`src/rtl/alu_pwr_seq_if.sv`:
```
`default_nettype none
// +----------------------------------------------------------------------------+
// | Module : alu_pwr_seq_if                                                    |
// | Desc   : Request/status bundle between the ALU power sequencer and its user|
// | Rev    : 1.0                                                               |
// +----------------------------------------------------------------------------+
interface alu_pwr_seq_if;
    logic       pwr_req;
    logic       alu_busy;
    logic       alu_pwr_en;
    logic       iso_en;
    logic       alu_rst_n;
    logic       pwr_ack;
    logic       seq_busy;
    logic [2:0] state_o;
    logic       err_timeout;

    modport slave (
        input  pwr_req, alu_busy,
        output alu_pwr_en, iso_en, alu_rst_n, pwr_ack, seq_busy, state_o, err_timeout
    );

    modport master (
        output pwr_req, alu_busy,
        input  alu_pwr_en, iso_en, alu_rst_n, pwr_ack, seq_busy, state_o, err_timeout
    );
endinterface
`default_nettype wire

```
`src/rtl/alu_pwr_seq.sv`:
```
`default_nettype none
// +----------------------------------------------------------------------------+
// | Module : alu_pwr_seq                                                       |
// | Desc   : Ordered power-up/down sequencer for the ALU power domain          |
// | Rev    : 1.0                                                               |
// +----------------------------------------------------------------------------+
module alu_pwr_seq #(
    parameter int PWR_RAMP_CYC  = 8,
    parameter int RST_HOLD_CYC  = 2,
    parameter int ISO_SETUP_CYC = 2,
    parameter int IDLE_TIMEOUT  = 16,
    parameter int CNT_W         = 8
) (
    input  logic             clk,
    input  logic             rst_n,
    alu_pwr_seq_if.slave     bus
);

    localparam logic [2:0] c_st_off     = 3'd0;
    localparam logic [2:0] c_st_pu_ramp = 3'd1;
    localparam logic [2:0] c_st_pu_rst  = 3'd2;
    localparam logic [2:0] c_st_on      = 3'd3;
    localparam logic [2:0] c_st_pd_idle = 3'd4;
    localparam logic [2:0] c_st_pd_iso  = 3'd5;

    localparam logic [CNT_W-1:0] c_ramp_last = CNT_W'(PWR_RAMP_CYC - 1);
    localparam logic [CNT_W-1:0] c_hold_last = CNT_W'(RST_HOLD_CYC - 1);
    localparam logic [CNT_W-1:0] c_iso_last  = CNT_W'(ISO_SETUP_CYC - 1);
    localparam logic [CNT_W-1:0] c_idle_last = CNT_W'(IDLE_TIMEOUT - 1);

    logic [2:0]       state_q, state_d;
    logic [CNT_W-1:0] cnt_q, cnt_d;
    logic             err_q, err_d;
    logic             alu_pwr_en_q, alu_pwr_en_d;
    logic             iso_en_q, iso_en_d;
    logic             alu_rst_n_q, alu_rst_n_d;
    logic             pwr_ack_q, pwr_ack_d;
    logic             seq_busy_q, seq_busy_d;
    logic             w_timed;

    always_comb begin
        state_d = state_q;
        err_d   = err_q;
        case (state_q)
            c_st_off:     if (bus.pwr_req) state_d = c_st_pu_ramp;
            c_st_pu_ramp: if (cnt_q == c_ramp_last) state_d = c_st_pu_rst;
            c_st_pu_rst:  if (cnt_q == c_hold_last) state_d = c_st_on;
            c_st_on:      if (!bus.pwr_req) state_d = c_st_pd_idle;
            c_st_pd_idle: begin
                // A returning request wins: isolation has not been applied yet.
                if (bus.pwr_req) begin
                    state_d = c_st_on;
                end else if (!bus.alu_busy) begin
                    state_d = c_st_pd_iso;
                end else if (cnt_q == c_idle_last) begin
                    state_d = c_st_pd_iso;
                    err_d   = 1'b1;
                end
            end
            c_st_pd_iso:  if (cnt_q == c_iso_last) state_d = c_st_off;
            default:      state_d = c_st_off;
        endcase
    end

    assign w_timed = (state_q == c_st_pu_ramp) || (state_q == c_st_pu_rst) ||
                     (state_q == c_st_pd_idle) || (state_q == c_st_pd_iso);

    always_comb begin
        cnt_d = '0;
        if ((state_d == state_q) && w_timed) cnt_d = cnt_q + 1'b1;
    end

    // Outputs are decoded from the next state so they register alongside it.
    always_comb begin
        alu_pwr_en_d = 1'b0;
        iso_en_d     = 1'b1;
        alu_rst_n_d  = 1'b0;
        pwr_ack_d    = 1'b0;
        seq_busy_d   = 1'b0;
        case (state_d)
            c_st_pu_ramp: begin
                alu_pwr_en_d = 1'b1;
                seq_busy_d   = 1'b1;
            end
            c_st_pu_rst, c_st_pd_iso: begin
                alu_pwr_en_d = 1'b1;
                alu_rst_n_d  = 1'b1;
                seq_busy_d   = 1'b1;
            end
            c_st_on: begin
                alu_pwr_en_d = 1'b1;
                iso_en_d     = 1'b0;
                alu_rst_n_d  = 1'b1;
                pwr_ack_d    = 1'b1;
            end
            c_st_pd_idle: begin
                alu_pwr_en_d = 1'b1;
                iso_en_d     = 1'b0;
                alu_rst_n_d  = 1'b1;
                seq_busy_d   = 1'b1;
            end
            default: ;
        endcase
    end

    always_ff @(posedge clk) begin
        if (!rst_n) begin
            state_q      <= c_st_off;
            cnt_q        <= '0;
            err_q        <= 1'b0;
            alu_pwr_en_q <= 1'b0;
            iso_en_q     <= 1'b1;
            alu_rst_n_q  <= 1'b0;
            pwr_ack_q    <= 1'b0;
            seq_busy_q   <= 1'b0;
        end else begin
            state_q      <= state_d;
            cnt_q        <= cnt_d;
            err_q        <= err_d;
            alu_pwr_en_q <= alu_pwr_en_d;
            iso_en_q     <= iso_en_d;
            alu_rst_n_q  <= alu_rst_n_d;
            pwr_ack_q    <= pwr_ack_d;
            seq_busy_q   <= seq_busy_d;
        end
    end

    assign bus.alu_pwr_en  = alu_pwr_en_q;
    assign bus.iso_en      = iso_en_q;
    assign bus.alu_rst_n   = alu_rst_n_q;
    assign bus.pwr_ack     = pwr_ack_q;
    assign bus.seq_busy    = seq_busy_q;
    assign bus.state_o     = state_q;
    assign bus.err_timeout = err_q;

endmodule
`default_nettype wire

```
`src/flat_wrapper.sv`:
```
// flat-port wrapper written by rule: the top's interface ports become plain ports
module alu_pwr_seq_flat 
#(
    parameter int PWR_RAMP_CYC  = 8,
    parameter int RST_HOLD_CYC  = 2,
    parameter int ISO_SETUP_CYC = 2,
    parameter int IDLE_TIMEOUT  = 16,
    parameter int CNT_W         = 8
)
  (clk, rst_n, bus_pwr_req, bus_alu_busy, bus_alu_pwr_en, bus_iso_en, bus_alu_rst_n, bus_pwr_ack, bus_seq_busy, bus_state_o, bus_err_timeout);
  alu_pwr_seq_if bus_i ();
  input  logic clk;
  input  logic rst_n;
  input wire logic [$bits(bus_i.pwr_req)-1:0] bus_pwr_req;
  input wire logic [$bits(bus_i.alu_busy)-1:0] bus_alu_busy;
  output wire logic [$bits(bus_i.alu_pwr_en)-1:0] bus_alu_pwr_en;
  output wire logic [$bits(bus_i.iso_en)-1:0] bus_iso_en;
  output wire logic [$bits(bus_i.alu_rst_n)-1:0] bus_alu_rst_n;
  output wire logic [$bits(bus_i.pwr_ack)-1:0] bus_pwr_ack;
  output wire logic [$bits(bus_i.seq_busy)-1:0] bus_seq_busy;
  output wire logic [$bits(bus_i.state_o)-1:0] bus_state_o;
  output wire logic [$bits(bus_i.err_timeout)-1:0] bus_err_timeout;
  assign bus_i.pwr_req = bus_pwr_req;
  assign bus_i.alu_busy = bus_alu_busy;
  assign bus_alu_pwr_en = bus_i.alu_pwr_en;
  assign bus_iso_en = bus_i.iso_en;
  assign bus_alu_rst_n = bus_i.alu_rst_n;
  assign bus_pwr_ack = bus_i.pwr_ack;
  assign bus_seq_busy = bus_i.seq_busy;
  assign bus_state_o = bus_i.state_o;
  assign bus_err_timeout = bus_i.err_timeout;
  alu_pwr_seq #(.PWR_RAMP_CYC(PWR_RAMP_CYC), .RST_HOLD_CYC(RST_HOLD_CYC), .ISO_SETUP_CYC(ISO_SETUP_CYC), .IDLE_TIMEOUT(IDLE_TIMEOUT), .CNT_W(CNT_W)) u_core (.clk(clk), .rst_n(rst_n), .bus(bus_i));
endmodule
```
`config.mk`:
```
export PLATFORM = ihp-sg13g2
export DESIGN_NAME = alu_pwr_seq_flat
export DESIGN_NICKNAME = d
export VERILOG_FILES = /design/src/rtl/alu_pwr_seq_if.sv /design/src/rtl/alu_pwr_seq.sv /design/src/flat_wrapper.sv
export SDC_FILE = /design/constraint.sdc
export NUM_CORES = 1
export LEC_CHECK = 0
export BUFFER_PORTS_ARGS = -buffer_cell sg13g2_buf_1
export CAP_MARGIN = 20
export CORE_AREA = 20 20 83 86
export DETAILED_ROUTE_END_ITERATION = 8
export DIE_AREA = 0 0 103 106
export GPL_TIMING_DRIVEN = 0
export PLACE_DENSITY = 0.73
export RECOVER_POWER = 100
export SETUP_SLACK_MARGIN = 0.4
export SLEW_MARGIN = 10
export SYNTH_ARGS = -nofsm -noshare
export SYNTH_HDL_FRONTEND = slang
export SYNTH_SLANG_ARGS = --single-unit
```
`constraint.sdc`:
```
create_clock -name clk -period 1.4 [get_ports clk]
set_input_delay 0.35 -clock clk [delete_from_list [all_inputs] [get_ports clk]]
set_output_delay 0.35 -clock clk [all_outputs]
set_load 0.03 [all_outputs]
```
# Yosys cells after proc, flatten, opt, wreduce, memory -nomap -nowiden
# Index checks and enable logic that the tools add are counted.
# word_totals
in_bits	4
output_inout_bits	9
word_cells	49
regBits	17
# op_classes
eq_ne	14
n_reduce_logical	11
n_addsub	1
bitwise_logic	1
mux	14
# op_table
cell	count
2-to-1 mux 3 bit	8
case mux 3 bit (6 select lines)	1
== test 3 x 2 -> 1 bit, second input constant	4
== test 3 bit, second input constant	4
adder 8 x 1 -> 8 bit, second input constant	1
== test 8 x 1 -> 1 bit, second input constant	1
== test 8 x 3 -> 1 bit, second input constant	1
== test 8 x 4 -> 1 bit, second input constant	1
OR reduction 4 bit	2
== test 3 x 1 -> 1 bit, second input constant	2
2-to-1 mux 1 bit	5
OR reduction 5 bit	1
AND reduction 4 bit	1
== test 3 bit	1
zero test 3 bit	1
logical OR 1 bit	3
AND reduction 2 bit	1
OR reduction 2 bit	1
logical AND 1 bit	1
NOT 1 bit	1

# Longest topological paths before layout
# Gate-level depths: netlist of run 1.
# depth
word_depth	8
ltp_mapped	7
mapped_depth_nobuf	6

# Worst setup path after synthesis of run 1
# Ideal clock, no wire load.
# synth_timing
path_kind	input port to flip-flop
startpoint	input port bus_alu_busy
endpoint	register u_core.iso_en_q (netlist: u_core.bus.iso_en)
setup_slack_ns	0.263
arrival_ns	1.019
cell_stages	5
n_path_buf	0
required_ns	1.282
setup_ns	0.118
path_cell_list	nor2b_1 > o21ai_1 > a221oi_1 > nand3b_1 > mux2_1
# synth_via
elab_chain_cells	6
elab_cells_between_ends	7
cone_classes	2 x eq/ne; 4 x mux; 1 x reduce/logical
# synth_lines
element	line	text
start: declaration	flat_wrapper.sv:15	input wire logic [$bits(bus_i.alu_busy)-1:0] bus_alu_busy;
2-to-1 mux 3 bit *	alu_pwr_seq.sv:53	end else if (!bus.alu_busy) begin
2-to-1 mux 3 bit *	alu_pwr_seq.sv:51	if (bus.pwr_req) begin
case mux 3 bit (6 select lines) *	alu_pwr_seq.sv:44	case (state_q)
== test 3 x 2 -> 1 bit / == test 3 bit (equally long branches)	alu_pwr_seq.sv:80	case (state_d)
OR reduction 2 bit (no source line) *	-	
2-to-1 mux 1 bit *	alu_pwr_seq.sv:80	
end signal: assignment	alu_pwr_seq.sv:121	iso_en_q <= iso_en_d;
end: declaration	alu_pwr_seq.sv:35	logic iso_en_q, iso_en_d;
# Every way passes the cells marked *; elsewhere a longest branch is shown, timed or not.
# A chain may end at the register's enable or synchronous reset.

# Worst setup path in the final report of run 1
# layout_timing
startpoint	register u_core.cnt_q[4]
endpoint	register u_core.iso_en_q (netlist: u_core.bus.iso_en)
# layout_via
elab_chain_cells	8
elab_cells_between_ends	14
cone_classes	5 x eq/ne; 8 x mux; 1 x reduce/logical
# layout_lines
element	line	text
start: declaration	alu_pwr_seq.sv:32	logic [CNT_W-1:0] cnt_q, cnt_d;
start signal: assignment	alu_pwr_seq.sv:118	cnt_q <= cnt_d;
== test 8 x 4 -> 1 bit	alu_pwr_seq.sv:55	end else if (cnt_q == c_idle_last) begin
2-to-1 mux 3 bit	alu_pwr_seq.sv:55	
2-to-1 mux 3 bit	alu_pwr_seq.sv:53	
2-to-1 mux 3 bit	alu_pwr_seq.sv:51	
case mux 3 bit (6 select lines) *	alu_pwr_seq.sv:44	
== test 3 x 2 -> 1 bit / == test 3 bit (equally long branches)	alu_pwr_seq.sv:80	
OR reduction 2 bit (no source line) *	-	
2-to-1 mux 1 bit *	alu_pwr_seq.sv:80	
# Marked as above.

==> results of run 1 <==
## routing by layer
layer   track usage  vias to the layer above
Metal1            -                      457
Metal3       0.0609                       20
Metal4            0                        2
Metal2        0.114                      362
Metal5            0                        -
## flip-flops by register name (all words and copies together), names as in the netlist
| name | count |
|---|---|
| u_core.bus.state_o | 3 |
| u_core.bus.iso_en | 1 |
| u_core.cnt_q | 8 |
| u_core.bus.alu_rst_n | 1 |
| u_core.bus.err_timeout | 1 |
| u_core.bus.alu_pwr_en | 1 |
| u_core.bus.seq_busy | 1 |
| u_core.bus.pwr_ack | 1 |
## power by group through the flow
stage / clock, mW / combinational [mW] / sequential, mW
floorplan: 0 / 0.0292 / 0.678
global placement: 0 / 0.0477 / 0.673
detailed placement: 0 / 0.0484 / 0.673
CTS: 0.197 / 0.0586 / 0.663
global route: 0.217 / 0.0660 / 0.663
finish: 0.186 / 0.0595 / 0.664
## timing repair
action / CTS / global route
pin swaps: 16 / 4
setup endpoints to repair: 17 / 19
gates resized for setup: 17 / 11
setup buffers: 17 / 4
## cell type report
| class | instances | area, um2 | area share |
|---|---|---|---|
| repair buffers | 34 | 263 | 0.122 |
| clock buffers | 5 | 45.4 | 0.0210 |
| multi-input cells | 77 | 782 | 0.362 |
| plain buffers | 3 | 56.2 | 0.0261 |
| inverters | 5 | 27.2 | 0.0126 |
| tie cells | 17 | 123 | 0.0571 |
| clock inverters | 3 | 16.3 | 0.00756 |
| flip-flops and latches | 17 | 846 | 0.392 |
## metrics by stage
stage,cell area (um2),cells
floorplan,1800,119
global placement,1890,131
detailed placement,1900,132
CTS,2150,157
global route,2160,161
finish,2160,161
## logic make-up (layout without fill, tap and decap cells)
logic type             after synthesis  after routing  synth area share
buffers and inverters                8             50            0.0348
AO/OA/AOI/OAI                       14             14            0.0870
AND/OR/NAND/NOR                     54             54             0.292
XOR/XNOR                             7              7            0.0609
flip-flops                          17             17             0.499
other                                1             17           0.00435
multiplexers                         2              2            0.0218
## worst max-delay path: stages, from the launching register on
cell and delay [ns]:
dfrbpq_2 0.19, or4_1 0.22, buf_8 0.09, or4_1 0.16, a221oi_1 0.20, nand2b_1 0.14
mux2_1 0.11
## cells in the mapped netlist, drive strengths merged
cell | number | area, um2
nor2 | 19 | 138
dfrbpq | 17 | 833
a21oi | 7 | 63.5
nand2b | 7 | 63.5
and2 | 6 | 54.4
inv | 5 | 27.2
nand2 | 5 | 36.3
xor2 | 5 | 72.6
a221oi | 3 | 43.5
buf | 3 | 30.8
nand3 | 3 | 27.2
nor2b | 3 | 30.8
o21ai | 3 | 27.2
mux2 | 2 | 36.3
nand3b | 2 | 25.4
nand4 | 2 | 21.8
nor3 | 2 | 18.1
nor4 | 2 | 32.7
or4 | 2 | 29.0
xnor2 | 2 | 29.0
a22oi | 1 | 10.8
or2 | 1 | 9.07
tiehi | 1 | 7.26
## how the worst max path moves through the flow
stage / end / slack (ns) / cells past startpoint
after floorplan: u_core.bus.iso_en$_SDFF_PN1_ / 0.29 / 6
after global placement: u_core.bus.iso_en$_SDFF_PN1_ / 0.07 / 6
after detailed placement: u_core.bus.iso_en$_SDFF_PN1_ / 0.05 / 6
after CTS: u_core.bus.alu_pwr_en$_SDFF_PN0_ / 0.22 / 6
after global routing: u_core.bus.pwr_ack$_SDFF_PN0_ / 0.1 / 7
final: u_core.bus.iso_en$_SDFF_PN1_ / 0.17 / 6
==> flow_summary.yaml, run 1 <==
timing:
  slew_viol_final: 0
  hold_slack_ns: 0.290
  rsz0062_at_grt: "true"
  finalHoldViolCount: 0
  setup_viol: 0
  fin_skew_ns: 0.00787
  period_share: 0.877
  max_slew_margin: 0.910
  max_freq_ghz: 0.814
  setup_tns_ns: 0
  period_needed_ns: 1.23
  worst_slack_ns: 0.172
  drv_fanout: 0
  tightest_slew_ns: 0.227
worst_setup_path:
  crit_path_start: "u_core.cnt_q[4]$_SDFF_PN0_"
  r2r-end: "u_core.bus.iso_en$_SDFF_PN1_"
  r2r-start: "u_core.cnt_q[4]$_SDFF_PN0_"
  critical_path_arrival_ns: 1.30
  cp-end-kind: "register"
  r2r_cells: 6
  path_class: "reg -> reg"
  crit_fanout: 7
  rrSetupSlack_ns: 0.17
  cp.required_ns: 1.47
  critPathLaunchType: "register"
placed_design:
  dpl_worst_slack_ns: 0.0541
  place_hpwl_mm: 1.98
  io_buffer_count: 12
  gp_congestion: 0.467
final_layout:
  areaGrowthSynthToFinish_pct: 29.5
  final_common_cell: "buf_1"
  layout.nets: 164
  utilization: 0.572
  n_antenna_cell: 0
  layout_common_cells: "buf_1, nor2_1, tiehi"
  n_fill_cell: 223
  final_layout_size_suffix_gt1_frac: 0.143
pwr:
  max-vdd-ir-drop_mv: 2.35
  power_frac_clock: 0.205
  power_density_nw_per_um2: 421
  p_int_mw: 0.761
  p_seq_frac: 0.730
  p_sw_frac: 0.163
  p_leak_nw: 108
  combinationalPowerShare: 0.065
  p_switching_mw: 0.149
  total_power_mw: 0.909
global_routing:
  antenna_found_initial: 0
  grt_first_pass_wirelength_mm: 4.79
  grt_max_degree: 9
  grtUsageTotal: 0.0418
  grt_pass1_vias: 818
  grt_overflow: 0
yosys:
  syn_inst: 103
  seq_area_frac_synth: 0.499
  synthesis.area_um2: 1670
  synth-seq-cells: 17
  synth.avg_cell_area_um2: 16.2
  yosysUniqueCellTypes: 27
  yosysWarnings: 1
routing:
  drt_iter0_markers: 106
  postRouteAntennaNets: 0
  drc: 0
  drt-metal2-wl_mm: 1.70
  totalWireLength_mm: 3.02
  drt-vias-per-instance: 5.22
  wl_metal4_um: 88
  top_layer_used: "Metal5"
  route.metal3.wl_mm: 1.22
  wire_per_inst_um: 18.7
  first_pass_iters: 4
  num_vias: 841
run_status:
  outcome: "finished, final reports clean"
die:
  fp.dieH_um: 106
  die_w_um: 103
  die-area_um2: 10900
  n_tap_cell: 0
  initial_core_util: 0.442
  rows: 16
  core_area_um2: 3770
  boundaryPins: 13
clock_network:
  root_buffer: "buf_2"
  hold_buffers: 0
  htreeDepth: 2
  cts_sinks: 17
  clk_pin_slew_ns: 0.05
  numCtsBuffers: 5
  clock_path_buffers: 2
  cts_tree: "done"
  clk_latency_ns: 0.19
min_path:
  holdPathEnd: "u_core.bus.err_timeout$_SDFFE_PN0P_"
  hold_depth: 2
  hold_path.class: "reg -> reg"
  hold_start: "u_core.bus.err_timeout$_SDFFE_PN0P_"
flow_run:
  max-cap-violations: 0
Note: power is estimated with default switching activity, not from simulation.
==> run 2, diff against run 1 <==
--- a/config.mk
+++ b/config.mk
@@ -7,10 +7,11 @@
 export LEC_CHECK = 0
 export BUFFER_PORTS_ARGS = -buffer_cell sg13g2_buf_1
 export CAP_MARGIN = 20
-export CORE_AREA = 20 20 83 86
+export CORE_AREA = 17 17 80 83
 export DETAILED_ROUTE_END_ITERATION = 8
-export DIE_AREA = 0 0 103 106
+export DIE_AREA = 0 0 97 100
 export GPL_TIMING_DRIVEN = 0
+export MAX_ROUTING_LAYER = Metal4
 export PLACE_DENSITY = 0.73
 export RECOVER_POWER = 100
 export SETUP_SLACK_MARGIN = 0.4
==> run 2 against run 1 <==
Die area is 11% lower. Worst hold slack better by 0.0018 ns. Power hardly changed. Sequential share of layout area is 0.65 points higher. Non-clock buffer count is 7 lower. Largest power group unchanged.
==> flow_summary.yaml, run 2 (synthesized netlist as in run 1, its figures left out) <==
run_status:
  outcome: "finished, final reports clean"
timing:
  rsz0062_at_grt: "true"
  worst_slack_ns: 0.169
  setup_viol: 0
  setup_tns_ns: 0
  finalHoldViolCount: 0
  max_freq_ghz: 0.813
  period_needed_ns: 1.23
  tightest_slew_ns: 0.187
  max_slew_margin: 0.926
  slew_viol_final: 0
  drv_fanout: 0
  period_share: 0.879
  fin_skew_ns: 0.00437
worst_setup_path:
  critPathLaunchType: "register"
  cp.required_ns: 1.47
  crit_chain: "or4_1, buf_8, or4_1, a221oi_1, nor2b_1, o21ai_1"
  crit_slowest_cell: "or4_1"
  path_buf_inv: 1
  cp_top_family: "simple AND/OR/NAND/NOR gates"
  r2r-start: "u_core.cnt_q[4]$_SDFF_PN0_"
  critical_path_arrival_ns: 1.30
  r2r_cells: 6
  rrSetupSlack_ns: 0.17
  crit_top_cell: "or4_1"
  crit_fanout: 7
  r2r-end: "u_core.bus.alu_pwr_en$_SDFF_PN0_"
  cp-end-kind: "register"
  path_class: "reg -> reg"
  critPathMaxStageDelay_ns: 0.22
clock_network:
  hold_buffers: 0
  cts_sinks: 17
  numCtsBuffers: 5
  htreeDepth: 2
  root_buffer: "buf_2"
  clock_path_buffers: 2
  cts_tree: "done"
  clk_latency_ns: 0.19
  clk_pin_slew_ns: 0.06
pwr:
  p_sw_frac: 0.168
  power_frac_clock: 0.210
  max-vdd-ir-drop_mv: 1.81
  p_switching_mw: 0.152
  combinationalPowerShare: 0.061
  power_density_nw_per_um2: 433
  p_leak_nw: 112
  p_int_mw: 0.757
  p_seq_frac: 0.728
flow_run:
  max-cap-violations: 0
global_routing:
  antenna_found_initial: 0
  grt_max_degree: 9
  grtUsageTotal: 0.0628
  grt_overflow: 0
  grt_pass1_vias: 800
  grt_first_pass_wirelength_mm: 4.60
min_path:
  hold_path.class: "reg -> reg"
  holdPathEnd: "u_core.bus.err_timeout$_SDFFE_PN0P_"
  hold_depth: 2
  hold_start: "u_core.bus.err_timeout$_SDFFE_PN0P_"
die:
  fp.dieH_um: 100
  n_tap_cell: 0
  core_area_um2: 3770
  die-area_um2: 9700
  die_w_um: 97
  rows: 16
  initial_core_util: 0.442
  boundaryPins: 13
placed_design:
  place_hpwl_mm: 2.00
  dpl_worst_slack_ns: 0.0708
  gp_congestion: 0.533
  io_buffer_count: 12
final_layout:
  final_common_cell: "buf_1"
  areaGrowthSynthToFinish_pct: 26.0
  n_fill_cell: 214
  final_layout_size_suffix_gt1_frac: 0.130
  layout_common_cells: "buf_1, tiehi, nor2_1, dfrbpq_1, buf_2"
  largest_reg_flops: 8
  n_antenna_cell: 0
  top_register: "u_core.cnt_q"
  layout.nets: 157
routing:
  postRouteAntennaNets: 0
  totalWireLength_mm: 2.87
  wire_per_inst_um: 18.6
  drt_iter0_markers: 82
  first_pass_iters: 4
  num_vias: 794
  drc: 0
  drt-vias-per-instance: 5.16
## run 2: cell count changes in the layout (fill, tap and decap cells not counted), sizes merged
cell and change:
buf -7
## run 2: per-stage QoR
step / power, mW / hold slack (ns) / std cells / util / instance area [um2]
6_report: 0.909 / 0.292 / 154 / 0.557 / 2100
5_1_grt: 0.942 / 0.317 / 154 / 0.557 / 2100
4_1_cts: 0.907 / 0.292 / 151 / 0.545 / 2060
3_5_place_dp: 0.722 / 0.277 / 132 / 0.503 / 1900
3_3_place_gp: 0.720 / 0.278 / 131 / 0.501 / 1890
2_1_floorplan: 0.707 / 0.294 / 119 / - / 1800
## run 2: power groups by stage
stage                     Sequential (mW)  Clock (mW)  Combinational, mW
after floorplan                     0.678           0             0.0292
after global placement              0.673           0             0.0475
after detailed placement            0.673           0             0.0487
after CTS                           0.663       0.192             0.0524
after global routing                0.661       0.220             0.0614
final                               0.662       0.191             0.0559
## run 2: timing repair
item / CTS / global route
gates resized for setup: 4 / 13
endpoints found under the setup margin: 17 / 17
setup buffers: 11 / 3
pin swaps: 8 / 8
## run 2: layout make-up
class | instances | area [um2] | area share
Buffer | 3 | 56.2 | 0.0268
Sequential cell | 17 | 836 | 0.398
Timing Repair Buffer | 27 | 200 | 0.0950
Tie cell | 17 | 123 | 0.0587
Multi-Input combinational cell | 77 | 795 | 0.378
Inverter | 5 | 29.0 | 0.0138
Clock buffer | 5 | 45.4 | 0.0216
Clock inverter | 3 | 16.3 | 0.00777
## run 2: worst max-delay path by stage
stage | startpoint | to | slack, ns | cells after the start
final | u_core.cnt_q[4]$_SDFF_PN0_ | u_core.bus.alu_pwr_en$_SDFF_PN0_ | 0.17 | 6
after global routing | u_core.cnt_q[4]$_SDFF_PN0_ | u_core.bus.alu_pwr_en$_SDFF_PN0_ | 0.08 | 6
after CTS | u_core.cnt_q[4]$_SDFF_PN0_ | u_core.bus.iso_en$_SDFF_PN1_ | 0.19 | 6
after detailed placement | bus_pwr_req | u_core.bus.iso_en$_SDFF_PN1_ | 0.07 | 6
after global placement | bus_pwr_req | u_core.bus.iso_en$_SDFF_PN1_ | 0.08 | 6
after floorplan | u_core.cnt_q[6]$_SDFF_PN0_ | u_core.bus.iso_en$_SDFF_PN1_ | 0.29 | 6
## run 2: worst min-delay path, delay by kind of cell, from the launching register on
| family | cells | cell delay, ns |
|---|---|---|
| flip-flops | 1 | 0.19 |
| AO/OA/AOI/OAI | 1 | 0.04 |
| AND/OR/NAND/NOR | 1 | 0.03 |
## run 2: per-layer routing
| metal | global-route usage | share of wire | routed length (um) |
|---|---|---|---|
| Metal4 | 0.00426 | 0.056 | 160 |
| Metal2 | 0.130 | 0.58 | 1660 |
| Metal3 | 0.0566 | 0.36 | 1050 |
| Metal5 | - | 0 | 0 |
==> run 3, diff against run 2 <==
--- a/config.mk
+++ b/config.mk
@@ -7,12 +7,14 @@
 export LEC_CHECK = 0
 export BUFFER_PORTS_ARGS = -buffer_cell sg13g2_buf_1
 export CAP_MARGIN = 20
+export CELL_PAD_IN_SITES_DETAIL_PLACEMENT = 1
+export CELL_PAD_IN_SITES_GLOBAL_PLACEMENT = 1
 export CORE_AREA = 17 17 80 83
 export DETAILED_ROUTE_END_ITERATION = 8
 export DIE_AREA = 0 0 97 100
 export GPL_TIMING_DRIVEN = 0
 export MAX_ROUTING_LAYER = Metal4
-export PLACE_DENSITY = 0.73
+export PLACE_DENSITY = 0.86
 export RECOVER_POWER = 100
 export SETUP_SLACK_MARGIN = 0.4
 export SLEW_MARGIN = 10
==> run 3 against run 2 <==
Clock skew increased by 0.0046 ns. Clock power is essentially flat. Count of clock-buffer cells in the layout stayed put. Sequential power barely moved. Global-route usage rose by 0.67 points. Via count up 6.9%. First-iteration DRC count decreased by 61%. Cell count increased by 5.8%. Fmax is 2.9% lower. Critical path depth rose by 1. Power up 0.45%. Largest power group unchanged. Highest routed layer unchanged.
==> flow_summary.yaml, run 3 (synthesized netlist as in run 1, its figures left out) <==
run_status:
  outcome: "finished, final reports clean"
routing:
  drt-metal2-wl_mm: 2.05
  route.metal3.wl_mm: 1.19
  num_vias: 849
  drt_iter0_markers: 32
  top_layer_used: "Metal4"
  totalWireLength_mm: 3.34
  postRouteAntennaNets: 0
  wire_per_inst_um: 20.5
  wl_metal4_um: 94
  drc: 0
  first_pass_iters: 4
  drt-vias-per-instance: 5.21
clock_network:
  clk_latency_ns: 0.18
  clk_pin_slew_ns: 0.06
  clock_path_buffers: 2
  numCtsBuffers: 5
  root_buffer: "buf_2"
  cts_sinks: 17
  htreeDepth: 2
  cts_tree: "done"
final_layout:
  layout_common_cells: "buf_1, tiehi, nor2_1"
  instances_no_fill: 163
  top_register: "u_core.cnt_q"
  final_layout_size_suffix_gt1_frac: 0.160
  largest_reg_flops: 8
  seqCellArea_um2: 842
  layout.nets: 166
  areaGrowthSynthToFinish_pct: 31.4
  utilization: 0.581
  final_common_cell: "buf_1"
  multiInputGateArea_um2: 811
  stdcell_area_um2: 2190
  n_antenna_cell: 0
  n_fill_cell: 277
placed_design:
  placed_cell_area_um2: 1900
  gp_congestion: 0.533
  dpl.cell_count: 132
  io_buffer_count: 12
  dpl_worst_slack_ns: 0.0243
  place_hpwl_mm: 2.08
timing:
  drv_fanout: 0
  max_slew_margin: 0.915
  setup_viol: 0
  slew_viol_final: 0
  hold_slack_ns: 0.299
  setup_tns_ns: 0
  period_share: 0.905
  max_freq_ghz: 0.789
  period_needed_ns: 1.27
  rsz0062_at_grt: "true"
  finalHoldViolCount: 0
  fin_skew_ns: 0.00900
  tightest_slew_ns: 0.214
  worst_slack_ns: 0.133
worst_setup_path:
  critical_path_arrival_ns: 1.31
  rrSetupSlack_ns: 0.13
  critPathLaunchType: "register"
  crit_fanout: 7
  r2r-end: "u_core.bus.alu_pwr_en$_SDFF_PN0_"
  r2r-start: "u_core.cnt_q[7]$_SDFF_PN0_"
  path_class: "reg -> reg"
  cp.required_ns: 1.45
  r2r_cells: 7
  cp-end-kind: "register"
die:
  boundaryPins: 13
  fp.dieH_um: 100
  n_tap_cell: 0
  rows: 16
  die-area_um2: 9700
  core_area_um2: 3770
  initial_core_util: 0.442
  die_w_um: 97
global_routing:
  grt_overflow: 0
  grtUsageTotal: 0.0695
  grt_max_degree: 9
  grt_first_pass_wirelength_mm: 5.18
  grt_pass1_vias: 824
  antenna_found_initial: 0
min_path:
  hold_depth: 2
  hold_path.class: "reg -> reg"
  hold_start: "u_core.bus.err_timeout$_SDFFE_PN0P_"
  holdPathEnd: "u_core.bus.err_timeout$_SDFFE_PN0P_"
pwr:
  power_density_nw_per_um2: 417
  total_power_mw: 0.913
  max-vdd-ir-drop_mv: 1.94
  p_leak_nw: 89.1
flow_run:
  max-cap-violations: 0
run 3: final cells by class:
class	count	share of cell area
flip-flops and latches	17	0.384
multi-input cells	77	0.370
repair buffers	36	0.123
tie cells	17	0.0563
plain buffers	3	0.0257
clock buffers	5	0.0207
inverters	5	0.0132
clock inverters	3	0.00745
run 3: power breakdown:
group,total (mW),internal [mW],switching [mW]
combinational,0.0621,0.0235,0.0386
clock,0.189,0.0775,0.112
sequential,0.662,0.658,0.00351
total,0.913,0.759,0.154
run 3: how the worst max path moves through the flow:
| stage | from | to | slack, ns | cells after the start |
|---|---|---|---|---|
| after CTS | u_core.cnt_q[6]$_SDFF_PN0_ | u_core.bus.iso_en$_SDFF_PN1_ | 0.19 | 6 |
| after detailed placement | bus_pwr_req | u_core.bus.iso_en$_SDFF_PN1_ | 0.02 | 6 |
| after global routing | u_core.cnt_q[6]$_SDFF_PN0_ | u_core.bus.alu_pwr_en$_SDFF_PN0_ | 0.04 | 7 |
| final | u_core.cnt_q[7]$_SDFF_PN0_ | u_core.bus.alu_pwr_en$_SDFF_PN0_ | 0.13 | 7 |
| after global placement | bus_pwr_req | u_core.bus.iso_en$_SDFF_PN1_ | 0.07 | 6 |
| after floorplan | u_core.cnt_q[6]$_SDFF_PN0_ | u_core.bus.iso_en$_SDFF_PN1_ | 0.29 | 6 |
run 3: what timing repair did:
item | in CTS | in global routing
hold buffers | 0 | 0
pin swaps | 10 | 6
resized for setup | 9 | 9
setup buffers | 15 | 8
setup endpoints to repair | 17 | 16
run 3: worst max-delay path, stage by stage (launching register included):
cell and delay [ns]:
dfrbpq_2 0.20, or4_1 0.23, buf_8 0.10, nor4_2 0.19, a221oi_1 0.13, nand2b_2 0.16, buf_1 0.10, o21ai_1 0.04
run 3: layer usage:
| metal | GRT usage | vias up |
|---|---|---|
| Metal5 | - | - |
| Metal4 | 0 | 0 |
| Metal3 | 0.0642 | 15 |
| Metal2 | 0.147 | 369 |
| Metal1 | - | 465 |
